===== src/rtl/result_display_scan.sv =====
// Scans a 32-bit result across an 8-digit common-anode 7-segment display.
// A new value is latched into the display only at a frame boundary, so a frame never tears.
module result_display_scan #(
    parameter int SCAN_DIV = 50_000,
    parameter bit LZ_BLANK = 1'b1
) (
    input  logic        clk,
    input  logic        reset,
    input  logic        en,
    input  logic        result_valid,
    input  logic [31:0] result,
    output logic [7:0]  an,
    output logic [7:0]  seg,
    output logic        pending
);

    localparam int DIV_W = (SCAN_DIV > 2) ? $clog2(SCAN_DIV) : 1;
    localparam logic [DIV_W-1:0] DIV_LAST = DIV_W'(SCAN_DIV - 1);

    logic [DIV_W-1:0] div_cnt_q, div_cnt_d;
    logic [2:0]       digit_idx_q, digit_idx_d;
    logic [31:0]      shown_q, shown_d;
    logic [31:0]      pend_val_q, pend_val_d;
    logic             pending_q, pending_d;
    logic [7:0]       an_q, an_d;
    logic [7:0]       seg_q, seg_d;
    logic             tick;
    logic             fb;
    logic [7:0]       blank;
    logic [3:0]       nibble;

    function automatic logic [7:0] hex7(input logic [3:0] n);
        case (n)
            4'h0: hex7 = 8'hC0;
            4'h1: hex7 = 8'hF9;
            4'h2: hex7 = 8'hA4;
            4'h3: hex7 = 8'hB0;
            4'h4: hex7 = 8'h99;
            4'h5: hex7 = 8'h92;
            4'h6: hex7 = 8'h82;
            4'h7: hex7 = 8'hF8;
            4'h8: hex7 = 8'h80;
            4'h9: hex7 = 8'h90;
            4'hA: hex7 = 8'h88;
            4'hB: hex7 = 8'h83;
            4'hC: hex7 = 8'hC6;
            4'hD: hex7 = 8'hA1;
            4'hE: hex7 = 8'h86;
            default: hex7 = 8'h8E;
        endcase
    endfunction

    // Digit 0 always shows, so a zero value still reads "0".
    assign blank[0] = 1'b0;
    generate
        for (genvar gi = 1; gi < 8; gi++) begin : g_blank
            assign blank[gi] = LZ_BLANK && (shown_q[31:4*gi] == '0);
        end
    endgenerate

    assign tick   = en && (div_cnt_q == DIV_LAST);
    assign fb     = tick && (digit_idx_q == 3'd7);
    assign nibble = shown_q[{digit_idx_q, 2'b00} +: 4];

    always_comb begin
        div_cnt_d   = div_cnt_q;
        digit_idx_d = digit_idx_q;
        shown_d     = shown_q;
        pend_val_d  = pend_val_q;
        pending_d   = pending_q;
        an_d        = 8'hFF;
        seg_d       = 8'hFF;

        if (en) begin
            if (tick) begin
                div_cnt_d   = '0;
                digit_idx_d = digit_idx_q + 3'd1;
            end else begin
                div_cnt_d = div_cnt_q + 1'b1;
            end
        end

        // A strobe landing on the boundary itself bypasses the pending register.
        if (fb) begin
            if (result_valid) begin
                shown_d = result;
            end else if (pending_q) begin
                shown_d = pend_val_q;
            end
            pending_d = 1'b0;
        end else if (result_valid) begin
            pend_val_d = result;
            pending_d  = 1'b1;
        end

        if (en) begin
            an_d  = ~(8'b1 << digit_idx_q);
            seg_d = blank[digit_idx_q] ? 8'hFF : hex7(nibble);
        end
    end

    always_ff @(posedge clk) begin
        if (reset) begin
            div_cnt_q   <= '0;
            digit_idx_q <= 3'd0;
            shown_q     <= '0;
            pend_val_q  <= '0;
            pending_q   <= 1'b0;
            an_q        <= 8'hFF;
            seg_q       <= 8'hFF;
        end else begin
            div_cnt_q   <= div_cnt_d;
            digit_idx_q <= digit_idx_d;
            shown_q     <= shown_d;
            pend_val_q  <= pend_val_d;
            pending_q   <= pending_d;
            an_q        <= an_d;
            seg_q       <= seg_d;
        end
    end

    assign an      = an_q;
    assign seg     = seg_q;
    assign pending = pending_q;

endmodule

===== config.mk =====
export PLATFORM = ihp-sg13g2
export DESIGN_NAME = result_display_scan
export DESIGN_NICKNAME = d
export VERILOG_FILES = /design/src/rtl/result_display_scan.sv
export SDC_FILE = /design/constraint.sdc
export NUM_CORES = 1
export LEC_CHECK = 0
export ABC_AREA = 1
export BUFFER_PORTS_ARGS = -buffer_cell sg13g2_buf_2
export CORE_ASPECT_RATIO = 0.7
export CORE_UTILIZATION = 59
export DETAILED_ROUTE_END_ITERATION = 6
export PLACE_DENSITY = 0.81
export SETUP_SLACK_MARGIN = 0.05
export SLEW_MARGIN = 20
export SYNTH_ARGS = -nofsm -noshare
export SYNTH_HDL_FRONTEND = slang
export SYNTH_SLANG_ARGS = --single-unit
export TNS_END_PERCENT = 5

===== constraint.sdc =====
create_clock -name clk -period 1.5 [get_ports clk]
set_clock_uncertainty 0.15 [all_clocks]
set_input_delay 0.15 -clock clk [delete_from_list [all_inputs] [get_ports clk]]
set_output_delay 0.15 -clock clk [all_outputs]
set_load 0.02 [all_outputs]

==> flow_metrics.tcl, run 1 <==
set metrics [dict create \
    leakage_uw 0.313 \
    crit_top_cell "nand3_1" \
    fillers 721 \
    drtAntennaViolNets 0 \
    pwr-share-seq_pct 56.7 \
    reg2reg_depth 11 \
    rsz0062_at_grt "yes" \
    place_area_sq_um 11600 \
    diodes 0 \
    register_area_sq_um 4860 \
    cts_made_buffers 17 \
    grt_pass1_vias 5399 \
    cts.sinks 99 \
    comb_power_share_pct 5.4 \
    grt_max_degree 17 \
    cp.buffers_inverters 4 \
    vias 5354 \
    slew_violations 0 \
    start_kind "flip-flop" \
    layout_common_cells "156 x nand2_1, 149 x nor2_1, 100 x tiehi" \
    clk_latency_ns 0.30 \
    fin_hold_ws_ns 0.0236 \
    path_class "reg2reg" \
    grtUsagemetal2_pct 23.0 \
    cts_root_buffer "buf_8" \
    die_h_um 146 \
    hp-start "result[9]" \
    syn_to_final_growth_pct 27.8 \
    p_switching_uw 1030 \
    dr.pass1.iters 5 \
    num-nets-final 1038 \
    violations "fanout limit" \
    ir_drop_uv 13100 \
    n_tap_cell 0 \
    relSlewSlack_pct 91.3 \
    dp_worst_setup_slack_ns -0.0348 \
    cts_max_level 4 \
    place_congestion 0.496 \
    fp.dieArea_sq_um 28200 \
    port_buffers 51 \
    p_sw_share_pct 16.1 \
    r2r_slack_ns 0.03 \
    maxCapViolCount 0 \
    grt_pass1_wl_um 32100 \
    cts_buffer_depth 2 \
    syn_area_per_cell_sq_um 13.7 \
    crit_required_ns 1.52 \
    reg2reg_to "pend_val_q[18]" \
    final.period_utilization_pct 98.0 \
    ys_ff_latch 99 \
    reg2reg_from "div_cnt_q[0]" \
    core_sq_um 16700 \
    hold_depth 5 \
    clock.fmax_ghz 0.681 \
    fin_area_sq_um 13200 \
    metal3_usage_pct 15.9 \
    crit_family "simple AND/OR/NAND/NOR gates" \
    yosysSeqAreaShare_pct 46.9 \
    clockPowerShare_pct 37.9 \
    outcome "finished, violations left" \
    yosys_warnings 1 \
    slowest_stage "dfrbpq_2" \
    grt-ovfl-total 0 \
    io_pins 53 \
    crit_chain "nand3_1 -> nor2b_2 -> inv_2 -> nor4_2 -> buf_2 -> nand2_2 -> buf_4 -> buf_8 -> nand3_1 -> nand2_1 -> nor2_1" \
    grtUsageTotal_pct 9.58 \
    post-route-min-period_ns 1.47 \
    grt_antenna_before_repair 0 \
    clk_pin_slew_ns 0.03 \
    drtIter0Drc 344 \
    avgViaCountPerCell 5.29 \
    dpl.hpwl_um 15100 \
    endpoint_kind "flip-flop" \
    cell_internal_pwr_uw 5370 \
    routed_wl_um 20100 \
    metal4_usage_pct 0 \
    fp-row-count 28 \
    drv_fanout 1 \
    cts_tree "done" \
    hold_end "pend_val_q[9]" \
    holdCritPathClass "in2reg" \
    layout.cells.most_common "nand2_1" \
    netlist_instances 755 \
    finalHoldViolCount 0 \
    syn_area_sq_um 10300 \
    crit_arrival_ns 1.49 \
    fin_ws_ns 0.0305 \
    setup_viol 0 \
    start_util_pct 61.9 \
    synth.distinct_cells 32 \
    top_usage_layer "Metal2" \
    slowest_delay_ns 0.19 \
    multi_input_area_sq_um 4640 \
    worst_slew_pin_slew_ns 0.217 \
    fp.dieW_um 193 \
    drc 0 \
    crit_fanout 8 \
    power_density_nw_per_um2 484 \
    final_layout_size_suffix_gt1_share_pct 18.3 \
    finalSetupTns_ns 0 \
    routedWlPerCell_um 19.9 \
]
## metrics by stage
stage	utilization, %	total power [uW]	cells
after floorplan	-	3840	854
after global placement	69.5	3930	940
after detailed placement	69.5	3940	940
after CTS	77.8	6410	1005
after global routing	79.1	6590	1013
final	79.1	6400	1013
## worst min-delay path, cell delays in order
cell and delay (ns):
buf_2 0.05, inv_1 0.04, nand3_1 0.05, nand2_2 0.05, nor2_2 0.05
## area by class of cell
| cell class | count | area share [%] |
|---|---|---|
| clock buffers | 17 | 5.67 |
| flip-flops and latches | 99 | 36.8 |
| tie cells | 100 | 5.49 |
| multi-input cells | 546 | 35.1 |
| repair buffers | 169 | 13.5 |
| clock inverters | 13 | 0.535 |
| inverters | 69 | 2.91 |
## cells in the mapped netlist (all sizes together)
cell	instances	share of area [%]
and2	1	0.088
a21oi	14	1.3
nor2b	17	1.6
tiehi	1	0.070
nand3b	1	0.12
nand4	3	0.32
nand3	63	5.5
o21ai	44	3.9
nor4	6	0.74
a22oi	2	0.21
a221oi	1	0.14
inv	69	3.7
nand2b	24	2.9
nand2	183	14
dfrbpq	99	47
and3	1	0.12
nor2	169	12
a21o	1	0.12
nor3	16	1.5
buf	40	5.4
## power groups by stage
stage / clock (uW) / combinational (uW) / sequential [uW]
floorplan: 0 / 184 / 3660
global placement: 0 / 269 / 3660
detailed placement: 0 / 280 / 3660
CTS: 2460 / 325 / 3630
global route: 2570 / 391 / 3630
finish: 2430 / 349 / 3630
## cell families (layout without fill, tap and decap cells)
| family | Yosys count | in the layout | synth area share (%) |
|---|---|---|---|
| AO/OA/AOI/OAI | 62 | 62 | 5.61 |
| buffers and inverters | 109 | 268 | 9.13 |
| flip-flops | 99 | 99 | 46.9 |
| other | 1 | 100 | 0.0701 |
| AND/OR/NAND/NOR | 484 | 484 | 38.3 |
## sequential cells by signal (all words and copies together) (netlist names)
| signal | count |
|---|---|
| an | 8 |
| shown_q | 32 |
| seg | 7 |
| div_cnt_q | 16 |
| digit_idx_q | 3 |
| pend_val_q | 32 |
| pending | 1 |
## worst max-delay path by stage
stage	from	depth (start not counted)	to	slack, ns
final	div_cnt_q[0]	11	pend_val_q[18]	0.03
after global routing	div_cnt_q[0]	10	div_cnt_q[12]	-0.08
after CTS	div_cnt_q[12]	10	pend_val_q[15]	0.03
after detailed placement	div_cnt_q[0]	9	pend_val_q[21]	-0.03
after global placement	digit_idx_q[0]	9	seg[2]	0.01
after floorplan	div_cnt_q[1]	10	shown_q[16]	0.16
## layer usage
layer / routed length [um] / share of wire, % / vias to the layer above
Metal1: - / - / 2845
Metal2: 10200 / 51 / 2345
Metal3: 9060 / 45 / 161
Metal4: 867 / 4.3 / 3
Metal5: 35 / 0.17 / -
## repair_timing
action                                 in CTS  in global routing
endpoints found under the hold margin      31                  0
gates cloned                                0                  0
setup buffers                               8                  8
gates resized for setup                    17                 44
setup endpoints to repair                  61                 81
pin swaps                                   7                 12
hold buffers                               27                  0
Note: power is estimated with default switching activity, not from simulation.
==> run 2, diff against run 1 <==
--- a/config.mk
+++ b/config.mk
@@ -11,7 +11,7 @@
 export CORE_UTILIZATION = 59
 export DETAILED_ROUTE_END_ITERATION = 6
 export PLACE_DENSITY = 0.81
-export SETUP_SLACK_MARGIN = 0.05
+export SETUP_SLACK_MARGIN = 0.2
 export SLEW_MARGIN = 20
 export SYNTH_ARGS = -nofsm -noshare
 export SYNTH_HDL_FRONTEND = slang
==> run 2 against run 1 <==
Compared with the run above:
- the flow finishes with violations (fanout limit, setup timing)
- worst hold slack lost 0.017 ns
- register-to-register slack worse by 0.09 ns
- sequential cell count is the same
- power increased by 0.60%
- design area is 4.4% higher
- die area stayed put
- worst setup slack got worse by 0.088 ns
- clock power is essentially flat
- combinational power up 5%
- via count increased by 6.4%
- critical endpoint is now shown_q[31]
==> flow_metrics.tcl, run 2 (same netlist as run 1, synthesis figures left out) <==
set metrics [dict create \
    grt_antenna_before_repair 0 \
    clk_latency_ns 0.30 \
    start_util_pct 61.9 \
    core_sq_um 16700 \
    ir_drop_uv 25600 \
    io_pins 53 \
    grt_pass1_vias 5679 \
    cts_max_level 4 \
    holdCritPathClass "in2reg" \
    cts_root_buffer "buf_8" \
    dp_worst_setup_slack_ns -0.0428 \
    setup_viol 33 \
    syn_to_final_growth_pct 33.4 \
    drtAntennaViolNets 0 \
    fin_hold_ws_ns 0.00681 \
    violations "fanout limit, setup timing" \
    top_usage_layer "Metal2" \
    drtIter0Drc 359 \
    crit_fanout 8 \
    endpoint_kind "flip-flop" \
    power_density_nw_per_um2 467 \
    drc 0 \
    fin_ws_ns -0.0577 \
    design_power_total_uw 6440 \
    n_tap_cell 0 \
    crit_chain "nand3_1 -> nor2b_2 -> inv_2 -> nor4_2 -> nand3_1 -> buf_2 -> buf_8 -> buf_16 -> nand2b_1 -> nand2_1 -> nor2_1" \
    rsz0062_at_grt "yes" \
    layout.cells.most_common "nand2_1" \
    cts_made_buffers 17 \
    layout_common_cells "141 x nand2_1, 133 x nor2_1, 100 x tiehi" \
    leakage_uw 0.294 \
    metal4_usage_pct 0.418 \
    crit_family "simple AND/OR/NAND/NOR gates" \
    crit_top_cell "nand3_1" \
    slew_violations 0 \
    largest_registers "pend_val_q: 32 flops, shown_q: 32 flops, div_cnt_q: 16 flops" \
    clk_pin_slew_ns 0.03 \
    grt_pass1_wl_um 35200 \
    r2r_slack_ns -0.06 \
    metal3_usage_pct 16.3 \
    fp-row-count 28 \
    multi_input_area_sq_um 4780 \
    dpl.hpwl_um 15400 \
    finalHoldViolCount 0 \
    start_kind "flip-flop" \
    die_h_um 146 \
    cp.buffers_inverters 4 \
    vias 5696 \
    finalSetupTns_ns -0.760 \
    fp.dieArea_sq_um 28200 \
    post-route-min-period_ns 1.56 \
    slowest_delay_ns 0.19 \
    worst_slew_pin_slew_ns 0.221 \
    fp.dieW_um 193 \
    fin_area_sq_um 13800 \
    grt-ovfl-total 0 \
    maxCapViolCount 0 \
    avgViaCountPerCell 5.44 \
    grt_max_degree 17 \
    outcome "finished, violations left" \
    path_class "reg2reg" \
    slowest_stage "dfrbpq_2" \
    num-nets-final 1073 \
    cts_tree "done" \
    diodes 0 \
    routed_wl_um 22200 \
    final_layout_size_suffix_gt1_share_pct 21.6 \
    register_area_sq_um 4860 \
    grtUsageTotal_pct 10.6 \
    place_area_sq_um 11700 \
    place_congestion 0.500 \
    cts.sinks 99 \
    dr.pass1.iters 4 \
    cts_buffer_depth 2 \
    clock.fmax_ghz 0.642 \
    drv_fanout 1 \
    relSlewSlack_pct 91.2 \
    grtUsagemetal2_pct 26.4 \
    routedWlPerCell_um 21.2 \
    crit_required_ns 1.52 \
    crit_arrival_ns 1.58 \
    final.period_utilization_pct 104 \
    port_buffers 51 \
    fillers 636 \
]
run 2: timing repair:
| item | 4_1_cts | 5_1_grt |
|---|---|---|
| pin swaps | 21 | 15 |
| endpoints found under the setup margin | 80 | 87 |
| gates resized for setup | 41 | 65 |
| setup buffers | 36 | 3 |
| hold buffers | 33 | 0 |
| endpoints found under the hold margin | 36 | 0 |
run 2: worst reg2reg max path, stage delays in order, from the launching register on:
cell and delay [ns]:
dfrbpq_2 0.19, nand3_1 0.13, nor2b_2 0.09, inv_2 0.04
nor4_2 0.19, nand3_1 0.18, buf_2 0.13, buf_8 0.09
buf_16 0.08, nand2b_1 0.04, nand2_1 0.06, nor2_1 0.07
run 2: power breakdown:
group | internal, uW | total (uW) | switching (uW)
clock network | 1620 | 2450 | 825
logic | 159 | 366 | 207
registers | 3610 | 3630 | 22.8
total | 5390 | 6440 | 1060
run 2: metrics by stage:
step,util [%],instances
3_5_place_dp,69.8,946
5_1_grt,82.6,1048
4_1_cts,80.7,1045
3_3_place_gp,69.8,946
6_report,82.6,1048
2_1_floorplan,-,854
run 2: final timing paths:
check / startpoint / endpoint / cells past startpoint
worst max-delay path: div_cnt_q[0] / shown_q[31] / 11
worst min register to register: div_cnt_q[7] / div_cnt_q[7] / 2
worst min-delay path: result[23] / pend_val_q[23] / 5
worst max register to register: div_cnt_q[0] / shown_q[31] / 11
run 2: per-layer routing:
| metal | share of wire [%] | wire (um) |
|---|---|---|
| Metal2 | 51 | 11400 |
| Metal3 | 42 | 9310 |
| Metal4 | 6.3 | 1390 |
| Metal5 | 0.45 | 100 |
run 2: area by class of cell:
class | count | share of cell area, %
clock buffers | 17 | 5.43
clock inverters | 13 | 0.512
inverters | 69 | 2.82
multi-input cells | 546 | 34.6
flip-flops and latches | 99 | 35.2
tie cells | 100 | 5.26
repair buffers | 204 | 16.2
==> run 3, diff against run 2 <==
--- a/config.mk
+++ b/config.mk
@@ -5,12 +5,11 @@
 export SDC_FILE = /design/constraint.sdc
 export NUM_CORES = 1
 export LEC_CHECK = 0
-export ABC_AREA = 1
 export BUFFER_PORTS_ARGS = -buffer_cell sg13g2_buf_2
 export CORE_ASPECT_RATIO = 0.7
 export CORE_UTILIZATION = 59
 export DETAILED_ROUTE_END_ITERATION = 6
-export PLACE_DENSITY = 0.81
+export PLACE_DENSITY = 0.82
 export SETUP_SLACK_MARGIN = 0.2
 export SLEW_MARGIN = 20
 export SYNTH_ARGS = -nofsm -noshare
==> run 3 against run 2 <==
Compared with the run above:
- the run ends with fanout limit unresolved
- register-to-register slack better by 0.09 ns
- worst setup slack better by 0.086 ns
- routed wire length down 15%
- sequential power barely moved
- first-iteration DRC count is 5.8% lower
- die area fell by 2.2%
- non-clock buffer count down 35
- synthesized cell count is 28% lower
- largest power group unchanged
- highest routed layer is now Metal4
==> flow_metrics.tcl, run 3 <==
set metrics [dict create \
    outcome "finished, violations left" \
    violations "fanout limit" \
    yosysSeqAreaShare_pct 48.2 \
    drtIter0Drc 338 \
    crit_start "div_cnt_q[0]" \
    setup_viol 0 \
    path_class "reg2reg" \
    cts_made_buffers 17 \
    clk_latency_ns 0.30 \
    n_tap_cell 0 \
    grt-ovfl-total 0 \
    hold_depth 3 \
    syn_area_per_cell_sq_um 18.6 \
    syn_to_final_growth_pct 28.7 \
    io_pins 53 \
    fp.dieArea_sq_um 27600 \
    dr_wl_metal3_um 7600 \
    fp.dieW_um 191 \
    fin_hold_ws_ns 0.0233 \
    grt_max_degree 17 \
    hold_end "an[7]" \
    dr.pass1.iters 5 \
    ir_drop_uv 8500 \
    grt_pass1_vias 4618 \
    power_density_nw_per_um2 497 \
    grt_pass1_wl_um 29600 \
    reg2reg_depth 9 \
    yosys_warnings 1 \
    dr.max_layer_used "Metal4" \
    grt_antenna_before_repair 0 \
    synth_flop_cell "dfrbpq_1" \
    largest_registers "pend_val_q: 32 flops, shown_q: 32 flops, div_cnt_q: 16 flops" \
    cts_root_buffer "buf_8" \
    crit_arrival_ns 1.49 \
    cts.sinks 99 \
    avgViaCountPerCell 5.56 \
    leakage_uw 0.333 \
    die_h_um 144 \
    yosys-top-cells-count "99 x dfrbpq_1, 80 x nand2_1, 62 x nor2_1" \
    design_power_total_uw 6430 \
    reg2reg_to "shown_q[19]" \
    endpoint_kind "flip-flop" \
    vias 4429 \
    core_sq_um 16500 \
    maxCapViolCount 0 \
    reg2reg_from "div_cnt_q[0]" \
    place_congestion 0.487 \
    synth.distinct_cells 40 \
    final_layout_size_suffix_gt1_share_pct 32.2 \
    num-nets-final 821 \
    synthTopCellsByArea "dfrbpq_1 48%, mux2_2 6.0%, nand2_1 5.8%" \
    rsz0062_at_grt "yes" \
    netlist_instances 542 \
    ys_ff_latch 99 \
    final_cells 796 \
    fp-row-count 28 \
    place_area_sq_um 11200 \
    worst_slew_pin_slew_ns 0.242 \
    drv_fanout 1 \
    finalHoldViolCount 0 \
    post-route-min-period_ns 1.47 \
    wl_metal2_um 10300 \
    clk_pin_slew_ns 0.03 \
    routed_wl_um 18800 \
    diodes 0 \
    holdCritPathClass "in2reg" \
    slew_violations 0 \
    layout_common_cells "100 x tiehi, 90 x dfrbpq_1, 71 x nand2_1" \
    start_util_pct 61.1 \
    drtAntennaViolNets 0 \
    syn_area_sq_um 10100 \
    routedWlPerCell_um 23.6 \
    yosys.cell_count.top_type "dfrbpq_1" \
    metal4WireLength_um 844 \
    drc 0 \
    yosys.area.top_type_share_pct 48.2 \
    port_buffers 51 \
    fin_area_sq_um 12900 \
    crit_fanout 8 \
    cts_tree "done" \
    start_kind "flip-flop" \
    yosys.area.top_type "dfrbpq_1" \
    grtUsageTotal_pct 9.22 \
    layout.cells.most_common "tiehi" \
    r2r_slack_ns 0.03 \
    clock.fmax_ghz 0.680 \
    cts_max_level 4 \
    final.period_utilization_pct 98.1 \
    crit_required_ns 1.52 \
    hp-start "en" \
    dpl.hpwl_um 13600 \
    cts_buffer_depth 2 \
    dp.cells 714 \
    relSlewSlack_pct 90.4 \
]
-- run 3: cell families after synthesis --
family | Yosys count | share of synthesized area, %
XOR/XNOR | 19 | 2.74
multiplexers | 49 | 9.98
flip-flops | 99 | 48.2
buffers and inverters | 51 | 8.61
AND/OR/NAND/NOR | 271 | 25.4
AO/OA/AOI/OAI | 52 | 4.94
other | 1 | 0.0722
-- run 3: worst max path at each step --
stage	to	slack [ns]	depth (start not counted)
2_1_floorplan	shown_q[10]	0.10	11
3_3_place_gp	seg[2]	0.03	7
3_5_place_dp	seg[3]	-0.06	7
4_1_cts	shown_q[10]	0.05	9
5_1_grt	shown_q[2]	-0.09	9
6_report	shown_q[19]	0.03	9
-- run 3: routing by layer --
layer   track usage [%]  vias up
Metal5                0        -
Metal2             24.1     1977
Metal4            0.382        0
Metal1                -     2297
Metal3             13.5      155
-- run 3: report_power, final --
group	internal [uW]	switching [uW]
Sequential	3600	19.1
Clock	1620	820
Combinational	188	180
Total	5410	1020
-- run 3: cell type report --
type / count / area [sq um]
Multi-Input combinational cell: 391 / 4480
Fill cell: 606 / 3520
Inverter: 7 / 41.7
Tie cell: 100 / 726
Clock buffer: 17 / 749
Clock inverter: 13 / 70.8
Sequential cell: 99 / 4870
Timing Repair Buffer: 169 / 2000
-- run 3: metrics by stage --
step	setup slack (ns)	utilization (%)	setup TNS, ns
3_5_place_dp	-0.0577	67.9	-0.320
6_report	0.0283	78.6	0
5_1_grt	-0.0875	78.6	-2.10
2_1_floorplan	0.101	-	0
4_1_cts	0.0450	77.5	0
3_3_place_gp	0.0262	67.9	0
-- run 3: worst max-delay path: stages (launching register included) --
cell	delay (ns)
dfrbpq_2	0.18
and4_2	0.21
and2_2	0.12
nand4_1	0.10
buf_2	0.14
nor2b_2	0.13
buf_8	0.12
buf_16	0.08
nor2_2	0.03
nor3_2	0.08
-- run 3: timing repair --
action,CTS,global route
endpoints found under the setup margin,82,84
hold buffers,34,0
gates resized for setup,28,37
setup buffers,11,7
pin swaps,22,42
hold endpoints to repair,36,0
